==> src/rtl/display_pkg.sv <==
// rtl/display_pkg.sv - shared constants, FSM encoding and helpers for the score/time overlay
package display_pkg;

  localparam int GLYPH_W = 10;
  localparam int GLYPH_BITS = 100;
  localparam int CNT_W = $clog2(GLYPH_BITS);
  localparam logic [3:0] BLANK_GLYPH = 4'd10;
  localparam int MAX_VAL = 999;

  typedef enum logic [2:0] {
    ST_IDLE,
    ST_LOAD,
    ST_CONV_SCORE,
    ST_CONV_TIME,
    ST_COMMIT
  } conv_state_e;

  function automatic logic [9:0] clamp_val(input logic [9:0] v);
    return (v > 10'(MAX_VAL)) ? 10'(MAX_VAL) : v;
  endfunction

  // Hundreds blank when zero; tens blank only when hundreds is also zero.
  function automatic logic [11:0] suppress_zeros(input logic [11:0] bcd);
    logic [3:0] h;
    logic [3:0] t;
    h = bcd[11:8];
    t = bcd[7:4];
    if (bcd[11:8] == 4'd0) h = BLANK_GLYPH;
    if (bcd[11:8] == 4'd0 && bcd[7:4] == 4'd0) t = BLANK_GLYPH;
    return {h, t, bcd[3:0]};
  endfunction

endpackage

==> src/rtl/bin2bcd_serial.sv <==
// rtl/bin2bcd_serial.sv - serial double-dabble, 10-bit binary to three BCD digits
// start loads the operand and performs the first shift; done rises after the tenth shift.
module bin2bcd_serial
  import display_pkg::*;
(
  input  logic        clk_i,
  input  logic        reset_i,
  input  logic        start_i,
  input  logic [9:0]  bin_i,
  output logic [11:0] bcd_o,
  output logic        done_o
);

  logic [21:0] sr_q;
  logic [3:0]  cnt_q;

  function automatic logic [21:0] dd_step(input logic [21:0] s);
    logic [21:0] r;
    r = s;
    for (int i = 0; i < 3; i++) begin
      if (r[10+4*i +: 4] >= 4'd5) r[10+4*i +: 4] = r[10+4*i +: 4] + 4'd3;
    end
    return {r[20:0], 1'b0};
  endfunction

  always_ff @(posedge clk_i) begin
    if (reset_i) begin
      sr_q  <= '0;
      cnt_q <= '0;
    end else if (start_i) begin
      sr_q  <= dd_step({12'd0, bin_i});
      cnt_q <= 4'd1;
    end else if (cnt_q != 4'd0 && cnt_q != 4'd10) begin
      sr_q  <= dd_step(sr_q);
      cnt_q <= cnt_q + 4'd1;
    end
  end

  assign bcd_o  = sr_q[21:10];
  assign done_o = (cnt_q == 4'd10);

endmodule

==> src/rtl/score_time_display_ctrl.sv <==
// rtl/score_time_display_ctrl.sv - per-frame BCD conversion and pixel-to-glyph mapping
// Drives the digit ROM with a fixed two-cycle pixel latency.
module score_time_display_ctrl
  import display_pkg::*;
#(
  parameter int SCORE_X     = 8,
  parameter int SCORE_Y     = 4,
  parameter int TIME_X      = 600,
  parameter int TIME_Y      = 4,
  parameter int DIGIT_PITCH = 12
) (
  input  logic       clock_25,
  input  logic       reset,
  input  logic [9:0] score,
  input  logic [9:0] time_sec,
  input  logic       frame_start,
  input  logic [9:0] h_count,
  input  logic [9:0] v_count,
  output logic [3:0] selected_number,
  output logic [7:0] number_count,
  output logic       digit_en,
  output logic       bcd_busy
);

  conv_state_e state_q;
  logic        busy_q;
  logic [9:0]  score_snap_q;
  logic [9:0]  time_snap_q;
  logic [11:0] pend_score_q;
  logic [11:0] pend_time_q;
  logic [11:0] score_disp_q;
  logic [11:0] time_disp_q;

  logic        conv_start;
  logic [9:0]  conv_bin;
  logic [11:0] conv_bcd;
  logic        conv_done;

  assign conv_start = (state_q == ST_LOAD) || (state_q == ST_CONV_SCORE && conv_done);
  assign conv_bin   = (state_q == ST_LOAD) ? score_snap_q : time_snap_q;

  bin2bcd_serial u_bin2bcd (
    .clk_i   (clock_25),
    .reset_i (reset),
    .start_i (conv_start),
    .bin_i   (conv_bin),
    .bcd_o   (conv_bcd),
    .done_o  (conv_done)
  );

  always_ff @(posedge clock_25) begin
    if (reset) begin
      state_q      <= ST_IDLE;
      busy_q       <= 1'b0;
      score_snap_q <= '0;
      time_snap_q  <= '0;
      pend_score_q <= '0;
      pend_time_q  <= '0;
      score_disp_q <= {BLANK_GLYPH, BLANK_GLYPH, 4'd0};
      time_disp_q  <= {BLANK_GLYPH, BLANK_GLYPH, 4'd0};
    end else begin
      case (state_q)
        ST_IDLE: begin
          if (frame_start) begin
            score_snap_q <= clamp_val(score);
            time_snap_q  <= clamp_val(time_sec);
            busy_q       <= 1'b1;
            state_q      <= ST_LOAD;
          end
        end
        ST_LOAD: state_q <= ST_CONV_SCORE;
        ST_CONV_SCORE: begin
          if (conv_done) begin
            pend_score_q <= conv_bcd;
            state_q      <= ST_CONV_TIME;
          end
        end
        ST_CONV_TIME: begin
          if (conv_done) begin
            pend_time_q <= conv_bcd;
            state_q     <= ST_COMMIT;
          end
        end
        ST_COMMIT: begin
          score_disp_q <= suppress_zeros(pend_score_q);
          time_disp_q  <= suppress_zeros(pend_time_q);
          busy_q       <= 1'b0;
          state_q      <= ST_IDLE;
        end
        default: begin
          busy_q  <= 1'b0;
          state_q <= ST_IDLE;
        end
      endcase
    end
  end

  logic [3:0]       sel_d;
  logic [CNT_W-1:0] cnt_d;
  logic             en_d;
  logic [10:0]      s_rel_h, s_rel_v, t_rel_h, t_rel_v, cell_h;

  // Unsigned wrap makes columns/rows left of or above a field fail the < GLYPH_W test.
  always_comb begin
    sel_d   = BLANK_GLYPH;
    cnt_d   = '0;
    en_d    = 1'b0;
    cell_h  = '0;
    s_rel_h = {1'b0, h_count} - 11'(SCORE_X);
    s_rel_v = {1'b0, v_count} - 11'(SCORE_Y);
    t_rel_h = {1'b0, h_count} - 11'(TIME_X);
    t_rel_v = {1'b0, v_count} - 11'(TIME_Y);
    for (int d = 0; d < 3; d++) begin
      cell_h = s_rel_h - 11'(d * DIGIT_PITCH);
      if (cell_h < 11'(GLYPH_W) && s_rel_v < 11'(GLYPH_W)) begin
        sel_d = score_disp_q[11-4*d -: 4];
        cnt_d = CNT_W'(int'(s_rel_v[3:0]) * GLYPH_W + int'(cell_h[3:0]));
        en_d  = (score_disp_q[11-4*d -: 4] != BLANK_GLYPH);
      end
      cell_h = t_rel_h - 11'(d * DIGIT_PITCH);
      if (cell_h < 11'(GLYPH_W) && t_rel_v < 11'(GLYPH_W)) begin
        sel_d = time_disp_q[11-4*d -: 4];
        cnt_d = CNT_W'(int'(t_rel_v[3:0]) * GLYPH_W + int'(cell_h[3:0]));
        en_d  = (time_disp_q[11-4*d -: 4] != BLANK_GLYPH);
      end
    end
  end

  logic [3:0]       sel_q;
  logic [CNT_W-1:0] cnt1_q;
  logic             en1_q;
  logic [7:0]       cnt2_q;
  logic             en2_q;

  // Select leaves at t+1 for the ROM; count/enable wait one more stage to meet its output.
  always_ff @(posedge clock_25) begin
    if (reset) begin
      sel_q  <= BLANK_GLYPH;
      cnt1_q <= '0;
      en1_q  <= 1'b0;
      cnt2_q <= '0;
      en2_q  <= 1'b0;
    end else begin
      sel_q  <= sel_d;
      cnt1_q <= cnt_d;
      en1_q  <= en_d;
      cnt2_q <= 8'(cnt1_q);
      en2_q  <= en1_q;
    end
  end

  assign selected_number = sel_q;
  assign number_count    = cnt2_q;
  assign digit_en        = en2_q;
  assign bcd_busy        = busy_q;

endmodule

==> config.mk <==
export PLATFORM = ihp-sg13g2
export DESIGN_NAME = score_time_display_ctrl
export DESIGN_NICKNAME = d
export VERILOG_FILES = /design/src/rtl/display_pkg.sv /design/src/rtl/bin2bcd_serial.sv /design/src/rtl/score_time_display_ctrl.sv
export SDC_FILE = /design/constraint.sdc
export NUM_CORES = 1
export LEC_CHECK = 0
export ABC_AREA = 1
export BUFFER_PORTS_ARGS = -buffer_cell sg13g2_buf_4
export CAP_MARGIN = 20
export CORE_MARGIN = 20
export CORE_UTILIZATION = 52
export DETAILED_ROUTE_END_ITERATION = 10
export PLACE_DENSITY = 0.85
export SETUP_SLACK_MARGIN = 0.5
export SYNTH_ARGS = -nofsm -noshare
export SYNTH_HDL_FRONTEND = slang
export SYNTH_SLANG_ARGS = --single-unit
==> constraint.sdc <==
create_clock -name clock_25 -period 1 [get_ports clock_25]
set_input_delay 0 -clock clock_25 [delete_from_list [all_inputs] [get_ports clock_25]]
set_output_delay 0 -clock clock_25 [all_outputs]
set_load 0.01 [all_outputs]
==> flow_metrics.tcl, run 1 <==
set metrics [dict create \
    stdcell_area_mm2 0.0184 \
    rows 38 \
    io_buffers 55 \
    final_cells 1201 \
    power_density_mw_per_mm2 917 \
    syn_inst 768 \
    worst_slew_pin_slew_ps 276 \
    arrival_ps 1670 \
    final_cell_mix "buf_1, tiehi, o21ai_1" \
    status "finished, violations left" \
    whs_ps 24.1 \
    start_kind "register" \
    ys_warn_count 1 \
    clock_skew_ps 26.9 \
    power.leakage_nw 404 \
    finalCritPeriodShare_pct 141 \
    dp.cells 1041 \
    htree_levels 5 \
    cp_max_fo 6 \
    syn_avg_cell_area_um2 14.8 \
    max_freq_mhz 707 \
    metal2_length_um 18900 \
    synth_xor_area_share_pct 1.15 \
    slew_headroom_pct 89.0 \
    synth_cell_types 34 \
    routed.top_layer "Metal5" \
    final_max_slew_viol_count 0 \
    grt.total_usage_pct 12.1 \
    drive_gt1_share_pct 33.2 \
    holdPathStages 5 \
    syn2layout_area_growth_pct 61.9 \
    synth_compound_area_share_pct 19.4 \
    cap_violations 0 \
    insertion_delay_ps 390 \
    worstPathRequired_ps 1250 \
    fp.dieH_um 188 \
    cpMostUsedCell "buf_4" \
    root_buffer "buf_8" \
    place_area_mm2 0.0142 \
    ir_worst_vdd_mv 28.0 \
    routabilityCongestion 0.513 \
    die-area_mm2 0.0352 \
    nWellTaps 0 \
    metal4WireLength_um 6460 \
    grt_max_degree 17 \
    period_minus_slack_ps 1410 \
    grt_pass1_vias 6985 \
    die_w_um 188 \
    syn_area_mm2 0.0113 \
    ff2ff_setup_slack_ps -410 \
    synth-simple-area-share_pct 19.9 \
    setup_violations 95 \
    seqCellArea_mm2 0.00577 \
    dr.pass1.iters 5 \
    multi_input_area_mm2 0.00519 \
    ant_nets 0 \
    routed_wl_um 39200 \
    place_ws_ps -129 \
    drv_fanout 1 \
    place.detailed.hpwl_um 16600 \
    cts_buffer_depth 3 \
    setup_ws_ps -415 \
    slowest_delay_ps 200 \
    hold_class "input pin to register" \
    antenna_found_initial 0 \
    grt_overflow 0 \
    slowest_stage "dfrbpq_2" \
    vias 8126 \
    cts_tree "done" \
    cts_made_buffers 49 \
    synth_comb_area_leader "simple AND/OR/NAND/NOR gates" \
    initial_core_util_pct 53.6 \
    dr.first_iter.drc_count 924 \
    drc_errors 0 \
    ys_seq_area_share_pct 50.6 \
    grt_pass1_wl_um 49100 \
    fillCellCount 550 \
    failed_checks "max-fanout violations, negative setup slack" \
    wl_metal3_um 13800 \
    crit_type "register to register" \
    final_common_cell "buf_1" \
    cts_sinks 117 \
    wire_per_inst_um 32.6 \
    cts.clk_slew.worst_paths_ps 30 \
    insertedDiodeCount 0 \
    via_per_inst 6.77 \
    rsz0062_at_grt "yes" \
    ys_ff_latch 117 \
    cp-end-kind "register" \
    ys.flop_type "dfrbpq_1" \
    worstPathCellList "nor2_2 -> nand3_1 -> inv_2 -> buf_2 -> nand4_1 -> buf_4 -> buf_1 -> buf_4 -> o21ai_1 -> a21oi_1" \
    core_area_mm2 0.0212 \
    hold_viol 0 \
    nNetsFinal 1234 \
    synthMuxAreaShare_pct 0 \
    r2r_cells 10 \
    io-pin-count 57 \
    p_total_mw 16.8 \
]
-- cells in the mapped netlist (6+ instances only) --
library cell  instances  area, um2
nor4_1                7       76.2
xnor2_1               6       87.1
nand3_1              35        318
nand2_1              83        602
nand2_2              20        218
nor2_1               50        363
dfrbpq_1            117       5730
a221oi_1             14        203
nor3_1               21        191
inv_1                94        512
a21oi_1             116       1050
buf_1                30        218
nor2_2               10        109
nor2b_1              17        154
o21ai_1             101        916
-- metal layers --
metal   up-vias  GRT usage, %
Metal5        -             0
Metal3      864          15.5
Metal2     3858          33.6
Metal4       14          1.79
Metal1     3390             -
-- metrics by stage --
stage / setup TNS, ps / utilization (%)
after global placement: -1530 / 66.9
after CTS: -2010 / 82.9
after floorplan: -90.5 / -
after global routing: -24280 / 86.7
final: -18930 / 86.7
after detailed placement: -3900 / 67.0
-- logic make-up (layout without fill, tap and decap cells) --
group | count (synthesis) | in the layout
buffers and inverters | 145 | 462
xor gates and xnor gates | 9 | 9
other | 2 | 118
AOI/OAI and AO/OA | 233 | 233
DFF | 117 | 117
and+or+nand+nor | 262 | 262
-- registers in the layout (all words and copies together), names as in the netlist, 7 cells and up --
register / cells
cnt1_q: 7
score_snap_q: 10
number_count: 7
pend_score_q: 12
score_disp_q: 12
u_bin2bcd.sr_q: 21
time_disp_q: 12
pend_time_q: 12
time_snap_q: 10
-- area by class of cell --
class                           instances  share of cell area, %
Clock buffer                           50                   8.23
Clock inverter                         11                  0.326
Inverter                              104                   3.82
Multi-Input combinational cell        504                   28.3
Sequential cell                       117                   31.4
Tie cell                              118                   4.67
Timing Repair Buffer                  297                   23.2
-- worst max-delay path, delay by kind of cell (launching register included) --
kind / cells / cell delay (ps)
AO/OA/AOI/OAI: 2 / 220
flip-flops: 1 / 200
buffers and inverters: 5 / 490
AND/OR/NAND/NOR: 3 / 390
-- power breakdown --
part           switching [mW]  internal, mW
registers               0.204          6.84
logic                    1.57          1.26
clock network            2.17          4.79
-- final timing paths --
check                                              endpoint                       startpoint
worst max-delay path            pend_time_q[4]$_SDFFE_PP0P_  u_bin2bcd.cnt_q[2]$_SDFFE_PP0P_
worst min-delay path                   cnt1_q[1]$_SDFF_PP0_                       v_count[0]
worst max register to register  pend_time_q[4]$_SDFFE_PP0P_  u_bin2bcd.cnt_q[2]$_SDFFE_PP0P_
worst min register to register   number_count[4]$_SDFF_PP0_             cnt1_q[4]$_SDFF_PP0_
-- repair_timing --
item / in CTS / in global routing
gates resized for setup: 156 / 77
pin swaps: 48 / 55
hold buffers: 26 / 1
hold endpoints to repair: 45 / 1
endpoints found under the setup margin: 122 / 122
setup buffers: 33 / 39
Power figures use the tool's default switching activity.
==> run 2: changes to the inputs <==
--- a/config.mk
+++ b/config.mk
@@ -5,13 +5,12 @@
 export SDC_FILE = /design/constraint.sdc
 export NUM_CORES = 1
 export LEC_CHECK = 0
-export ABC_AREA = 1
 export BUFFER_PORTS_ARGS = -buffer_cell sg13g2_buf_4
 export CAP_MARGIN = 20
 export CORE_MARGIN = 20
 export CORE_UTILIZATION = 52
 export DETAILED_ROUTE_END_ITERATION = 10
-export PLACE_DENSITY = 0.85
+export PLACE_DENSITY = 0.82
 export SETUP_SLACK_MARGIN = 0.5
 export SYNTH_ARGS = -nofsm -noshare
 export SYNTH_HDL_FRONTEND = slang
==> constraint.sdc (replaced) <==
create_clock -name clock_25 -period 1.6 [get_ports clock_25]
set_input_delay 0 -clock clock_25 [delete_from_list [all_inputs] [get_ports clock_25]]
set_output_delay 0 -clock clock_25 [all_outputs]
set_load 0.01 [all_outputs]
==> run 2 against run 1 <==
- the run ends with max-fanout violations unresolved
- via count shrank 18%
- clock skew fell by 20 ps
- clock-buffer cell count is the same
- sequential cell count stayed put
- area after synthesis increased by 3.4%
- worst setup slack gained 780 ps
- synthesized cell count is 2.2% higher
- power decreased by 44%
- first-iteration DRC count fell by 29%
- largest cell class unchanged
- highest routed layer is now Metal4
==> flow_metrics.tcl, run 2 <==
set metrics [dict create \
    status "finished, violations left" \
    failed_checks "max-fanout violations" \
    via_per_inst 6.19 \
    synth_common_cells "nand2_1, dfrbpq_1, a21oi_1" \
    cts_made_buffers 49 \
    synth_cell_types 39 \
    ys_warn_count 1 \
    place_area_mm2 0.0133 \
    clock_skew_ps 7.16 \
    rows 39 \
    arrival_ps 1460 \
    syn2layout_area_growth_pct 37.8 \
    finalSetupTns_ps 0 \
    max_freq_mhz 808 \
    power.leakage_nw 505 \
    drive_gt1_share_pct 22.7 \
    period_minus_slack_ps 1240 \
    nNetsFinal 1105 \
    io_buffers 55 \
    wire_per_inst_um 25.6 \
    final_max_slew_viol_count 0 \
    largest_reg_flops 21 \
    post-route-util_pct 73.1 \
    die_w_um 190 \
    ys.flop_type "dfrbpq_1" \
    yosysMostFrequentCell "nand2_1" \
    worstPathCellList "and2_1 -> nand3_1 -> buf_2 -> nor3_2 -> buf_2 -> buf_8 -> nand2_1 -> a21oi_1" \
    finalCritPeriodShare_pct 77.4 \
    routabilityCongestion 0.496 \
    slowest_stage "dfrbpq_2" \
    grt_pass1_wl_um 38200 \
    worstPathRequired_ps 1820 \
    setup_violations 0 \
    ys_seq_area_share_pct 48.9 \
    cp-end-kind "register" \
    r2r_cells 8 \
    worst_slew_pin_slew_ps 291 \
    syn_area_mm2 0.0117 \
    final_cell_mix "tiehi, dfrbpq_1, nand2_1" \
    hold_class "input pin to register" \
    hold_viol 0 \
    start_kind "register" \
    synth.area.top_cells "dfrbpq_1, nand2_1, a21oi_1" \
    r2r-end "pend_score_q[10]$_SDFFE_PP0P_" \
    syn_inst 785 \
    place.detailed.hpwl_um 16000 \
    vias 6633 \
    drv_fanout 1 \
    min_from "v_count[0]" \
    ys_ff_latch 117 \
    nWellTaps 0 \
    final_cells 1072 \
    cts.clk_slew.worst_paths_ps 20 \
    synth_top_area_share_pct 48.9 \
    fp.dieH_um 190 \
    insertion_delay_ps 370 \
    htree_levels 5 \
    power_density_mw_per_mm2 579 \
    root_buffer "buf_8" \
    rsz0062_at_grt "yes" \
    antenna_found_initial 0 \
    place_ws_ps 252 \
    grt_pass1_vias 6137 \
    slew_headroom_pct 88.4 \
    dp.cells 952 \
    ff2ff_setup_slack_ps 360 \
    holdPathStages 4 \
    cts_sinks 117 \
    core_area_mm2 0.0221 \
    die-area_mm2 0.0361 \
    dr.pass1.iters 4 \
    grt.total_usage_pct 8.89 \
    routed_wl_um 27500 \
    slowest_delay_ps 190 \
    insertedDiodeCount 0 \
    grt_overflow 0 \
    initial_core_util_pct 53.1 \
    cp_max_fo 8 \
    top_register "u_bin2bcd.sr_q" \
    io-pin-count 57 \
    yosys.area.top_type "dfrbpq_1" \
    stdcell_area_mm2 0.0161 \
    drc_errors 0 \
    grt_max_degree 17 \
    cpMostUsedCell "buf_2" \
    crit_type "register to register" \
    ir_worst_vdd_mv 8.32 \
    syn_avg_cell_area_um2 14.9 \
    cts_buffer_depth 3 \
    holdPathEnd "cnt1_q[1]$_SDFF_PP0_" \
    dr.first_iter.drc_count 655 \
    r2r_start "u_bin2bcd.cnt_q[1]$_SDFFE_PP0P_" \
    ant_nets 0 \
    final_common_cell "tiehi" \
    cts_tree "done" \
    cap_violations 0 \
    setup_ws_ps 362 \
]
run 2: report_power, final:
part           total (mW)  switching [mW]  internal, mW
logic               0.930           0.530         0.400
registers            4.21          0.0959          4.12
clock network        4.20            1.21          2.99
run 2: area by class of cell:
class                           instances  area [um2]
Fill cell                             921        5930
Clock buffer                           50        1510
Tie cell                              118         856
Multi-Input combinational cell        564        5620
Sequential cell                       117        5740
Clock inverter                         11        59.9
Timing Repair Buffer                  177        2160
Inverter                               35         196
run 2: kinds of logic (layout without fill, tap and decap cells):
kind of cell	Yosys count	in the layout	share of synthesized area, %
AND/OR/NAND/NOR	367	367	26.4
AO/OA/AOI/OAI	176	176	15.1
flip-flops	117	117	48.9
buffers and inverters	102	273	6.61
XOR/XNOR	18	18	2.23
multiplexers	3	3	0.650
other	2	118	0.124
run 2: metal layers:
metal	vias up	wire length, um	track usage, %
Metal5	-	0	0
Metal4	0	2960	0.620
Metal3	398	9960	12.1
Metal2	3027	14600	24.4
Metal1	3208	-	-
run 2: worst max-delay path by stage:
stage	cells past startpoint	slack (ps)	end	startpoint
6_report	8	360	pend_score_q[10]$_SDFFE_PP0P_	u_bin2bcd.cnt_q[1]$_SDFFE_PP0P_
3_5_place_dp	8	250	cnt1_q[6]$_SDFF_PP0_	v_count[8]
5_1_grt	8	290	pend_score_q[10]$_SDFFE_PP0P_	u_bin2bcd.cnt_q[1]$_SDFFE_PP0P_
3_3_place_gp	5	300	time_snap_q[3]$_SDFFE_PP0P_	state_q[0]$_SDFFE_PP0P_
4_1_cts	8	470	u_bin2bcd.sr_q[16]$_SDFFE_PP0P_	u_bin2bcd.cnt_q[3]$_SDFFE_PP0P_
2_1_floorplan	8	470	cnt1_q[6]$_SDFF_PP0_	v_count[8]
run 2: worst max-delay path: cells and delay by family, from the launching register on:
family / cells / cell delay [ps]
buf+inv: 3 / 360
flops: 1 / 190
compound gates: 1 / 120
simple gates: 4 / 410
run 2: what timing repair did:
item | 4_1_cts | 5_1_grt
setup buffers | 15 | 21
resized for setup | 35 | 95
pin swaps | 12 | 33
hold buffers | 23 | 0
endpoints found under the setup margin | 88 | 87
endpoints found under the hold margin | 31 | 0
run 2: per-stage QoR:
stage | hold WS, ps | total power [mW]
finish | 45.7 | 9.34
detailed placement | 163 | 4.88
floorplan | 86.5 | 4.70
global placement | 160 | 4.86
global route | 37.0 | 9.61
CTS | 14.4 | 9.12
==> run 3: changes to the inputs <==
==> constraint.sdc (replaced) <==
create_clock -name clock_25 -period 1.2 [get_ports clock_25]
set_input_delay 0 -clock clock_25 [delete_from_list [all_inputs] [get_ports clock_25]]
set_output_delay 0 -clock clock_25 [all_outputs]
set_load 0.01 [all_outputs]
==> run 3 against run 2 <==
- the run ends with max-fanout violations, negative setup slack unresolved
- non-clock buffer count is 74 higher
- fmax is 2.1% lower
- via count is 15% higher
- largest cell class is now multi-input combinational cells
==> flow_metrics.tcl, run 3 (synthesis gave the netlist of run 2 again) <==
set metrics [dict create \
    pwr-share-clk_pct 43.9 \
    power.leakage_nw 435 \
    max_freq_mhz 791 \
    swShare_pct 21.8 \
    internal_power_mw 10.3 \
    setup_ws_ps -64.3 \
    path_delay_family "buffers and inverters" \
    start_kind "register" \
    cts.clk_slew.worst_paths_ps 30 \
    cp_max_fo 8 \
    r2r_cells 8 \
    pwr-share-seq_pct 42.9 \
    top_register "u_bin2bcd.sr_q" \
    holdPathStages 5 \
    antenna_found_initial 0 \
    routabilityCongestion 0.524 \
    root_buffer "buf_8" \
    dr.first_iter.drc_count 856 \
    nNetsFinal 1179 \
    period_minus_slack_ps 1260 \
    die-area_mm2 0.0361 \
    cp-end-kind "register" \
    crit_buf_inv 4 \
    core_area_mm2 0.0221 \
    final_cell_mix "tiehi, dfrbpq_1, nand2_2" \
    finalSetupTns_ps -664 \
    routed_wl_um 38800 \
    comb_power_share_pct 13.1 \
    arrival_ps 1510 \
    grt_pass1_vias 6943 \
    path_depth 8 \
    rsz0062_at_grt "yes" \
    dr.pass1.iters 5 \
    cap_violations 0 \
    cts_buffer_depth 3 \
    p_total_mw 13.1 \
    slowest_delay_ps 190 \
    nWellTaps 0 \
    place.detailed.hpwl_um 16900 \
    grt_max_degree 17 \
    final_common_cell "tiehi" \
    fillCellCount 674 \
    grt_overflow 0 \
    seqCellArea_mm2 0.00575 \
    power_density_mw_per_mm2 716 \
    htree_levels 5 \
    setup_violations 36 \
    io-pin-count 57 \
    insertedDiodeCount 0 \
    drive_gt1_share_pct 40.2 \
    io_buffers 55 \
    hold_class "input pin to register" \
    drc_errors 0 \
    insertion_delay_ps 380 \
    clock_skew_ps 14.0 \
    final_max_slew_viol_count 0 \
    crit_type "register to register" \
    cts_sinks 117 \
    drv_fanout 1 \
    wire_per_inst_um 33.9 \
    power.switching_mw 2.86 \
    grt.total_usage_pct 12.4 \
    cts_tree "done" \
    die_w_um 190 \
    grt_pass1_wl_um 50400 \
    cpMostUsedCell "buf_1" \
    slowest_stage "dfrbpq_2" \
    fp.dieH_um 190 \
    worstPathRequired_ps 1450 \
    initial_core_util_pct 53.1 \
    slew_headroom_pct 88.3 \
    status "finished, violations left" \
    ir_worst_vdd_mv 20.4 \
    cts_made_buffers 49 \
    hold_viol 0 \
    largest_reg_flops 21 \
    multi_input_area_mm2 0.00634 \
    worst_slew_pin_slew_ps 294 \
    via_per_inst 6.66 \
    finalCritPeriodShare_pct 105 \
    failed_checks "max-fanout violations, negative setup slack" \
    syn2layout_area_growth_pct 56.6 \
    rows 39 \
    vias 7637 \
    ant_nets 0 \
    worstPathCellList "buf_1 -> xnor2_1 -> buf_1 -> nand2_1 -> buf_2 -> buf_1 -> a22oi_1 -> nor2_2" \
]
[run 3: per-stage QoR]
step	instances	utilization, %	area (um2)	hold slack, ps	setup WS [ps]
after floorplan	901	-	13300	91.3	78.5
after global placement	999	64.2	14200	160	-37.0
after detailed placement	1000	64.2	14200	161	-64.8
after CTS	1126	79.8	17600	14.1	104
after global routing	1146	83.1	18400	37.8	-136
final	1146	83.1	18400	39.4	-64.3
[run 3: power groups by stage]
stage	Sequential (mW)	Clock, mW	Combinational [mW]
after floorplan	5.58	0	0.792
after global placement	5.63	0	0.996
after detailed placement	5.64	0	1.01
after CTS	5.61	5.55	1.41
after global routing	5.65	5.94	1.83
final	5.64	5.77	1.73
[run 3: metal layers]
layer	wire (um)	GRT usage (%)	vias up	part of all wire [%]
Metal5	82	0	-	0.21
Metal4	6240	2.97	17	16
Metal3	13800	14.9	702	36
Metal2	18700	34.3	3570	48
Metal1	-	-	3348	-
[run 3: what timing repair did]
action / CTS / global route
gates resized for setup: 177 / 91
hold buffers: 25 / 0
setup endpoints to repair: 109 / 118
hold endpoints to repair: 26 / 0
pin swaps: 83 / 54
setup buffers: 40 / 20
[run 3: layout make-up]
cell class | instances | share of cell area (%)
Multi-Input combinational cell | 564 | 34.6
Timing Repair Buffer | 251 | 19.8
Clock buffer | 50 | 8.23
Clock inverter | 11 | 0.326
Sequential cell | 117 | 31.3
Inverter | 35 | 1.08
Tie cell | 118 | 4.67
[run 3: final timing paths]
path	start	to	slack, ps
max reg2reg	u_bin2bcd.cnt_q[3]$_SDFFE_PP0P_	u_bin2bcd.sr_q[11]$_SDFFE_PP0P_	-60
max	u_bin2bcd.cnt_q[3]$_SDFFE_PP0P_	u_bin2bcd.sr_q[11]$_SDFFE_PP0P_	-60
min reg2reg	cnt1_q[1]$_SDFF_PP0_	number_count[1]$_SDFF_PP0_	260
min	reset	u_bin2bcd.cnt_q[3]$_SDFFE_PP0P_	40
[run 3: worst min-delay path: stages]
cell      delay (ps)
buf_4             80
nand3b_1         100
buf_8            100
buf_8             70
nor2_2            20
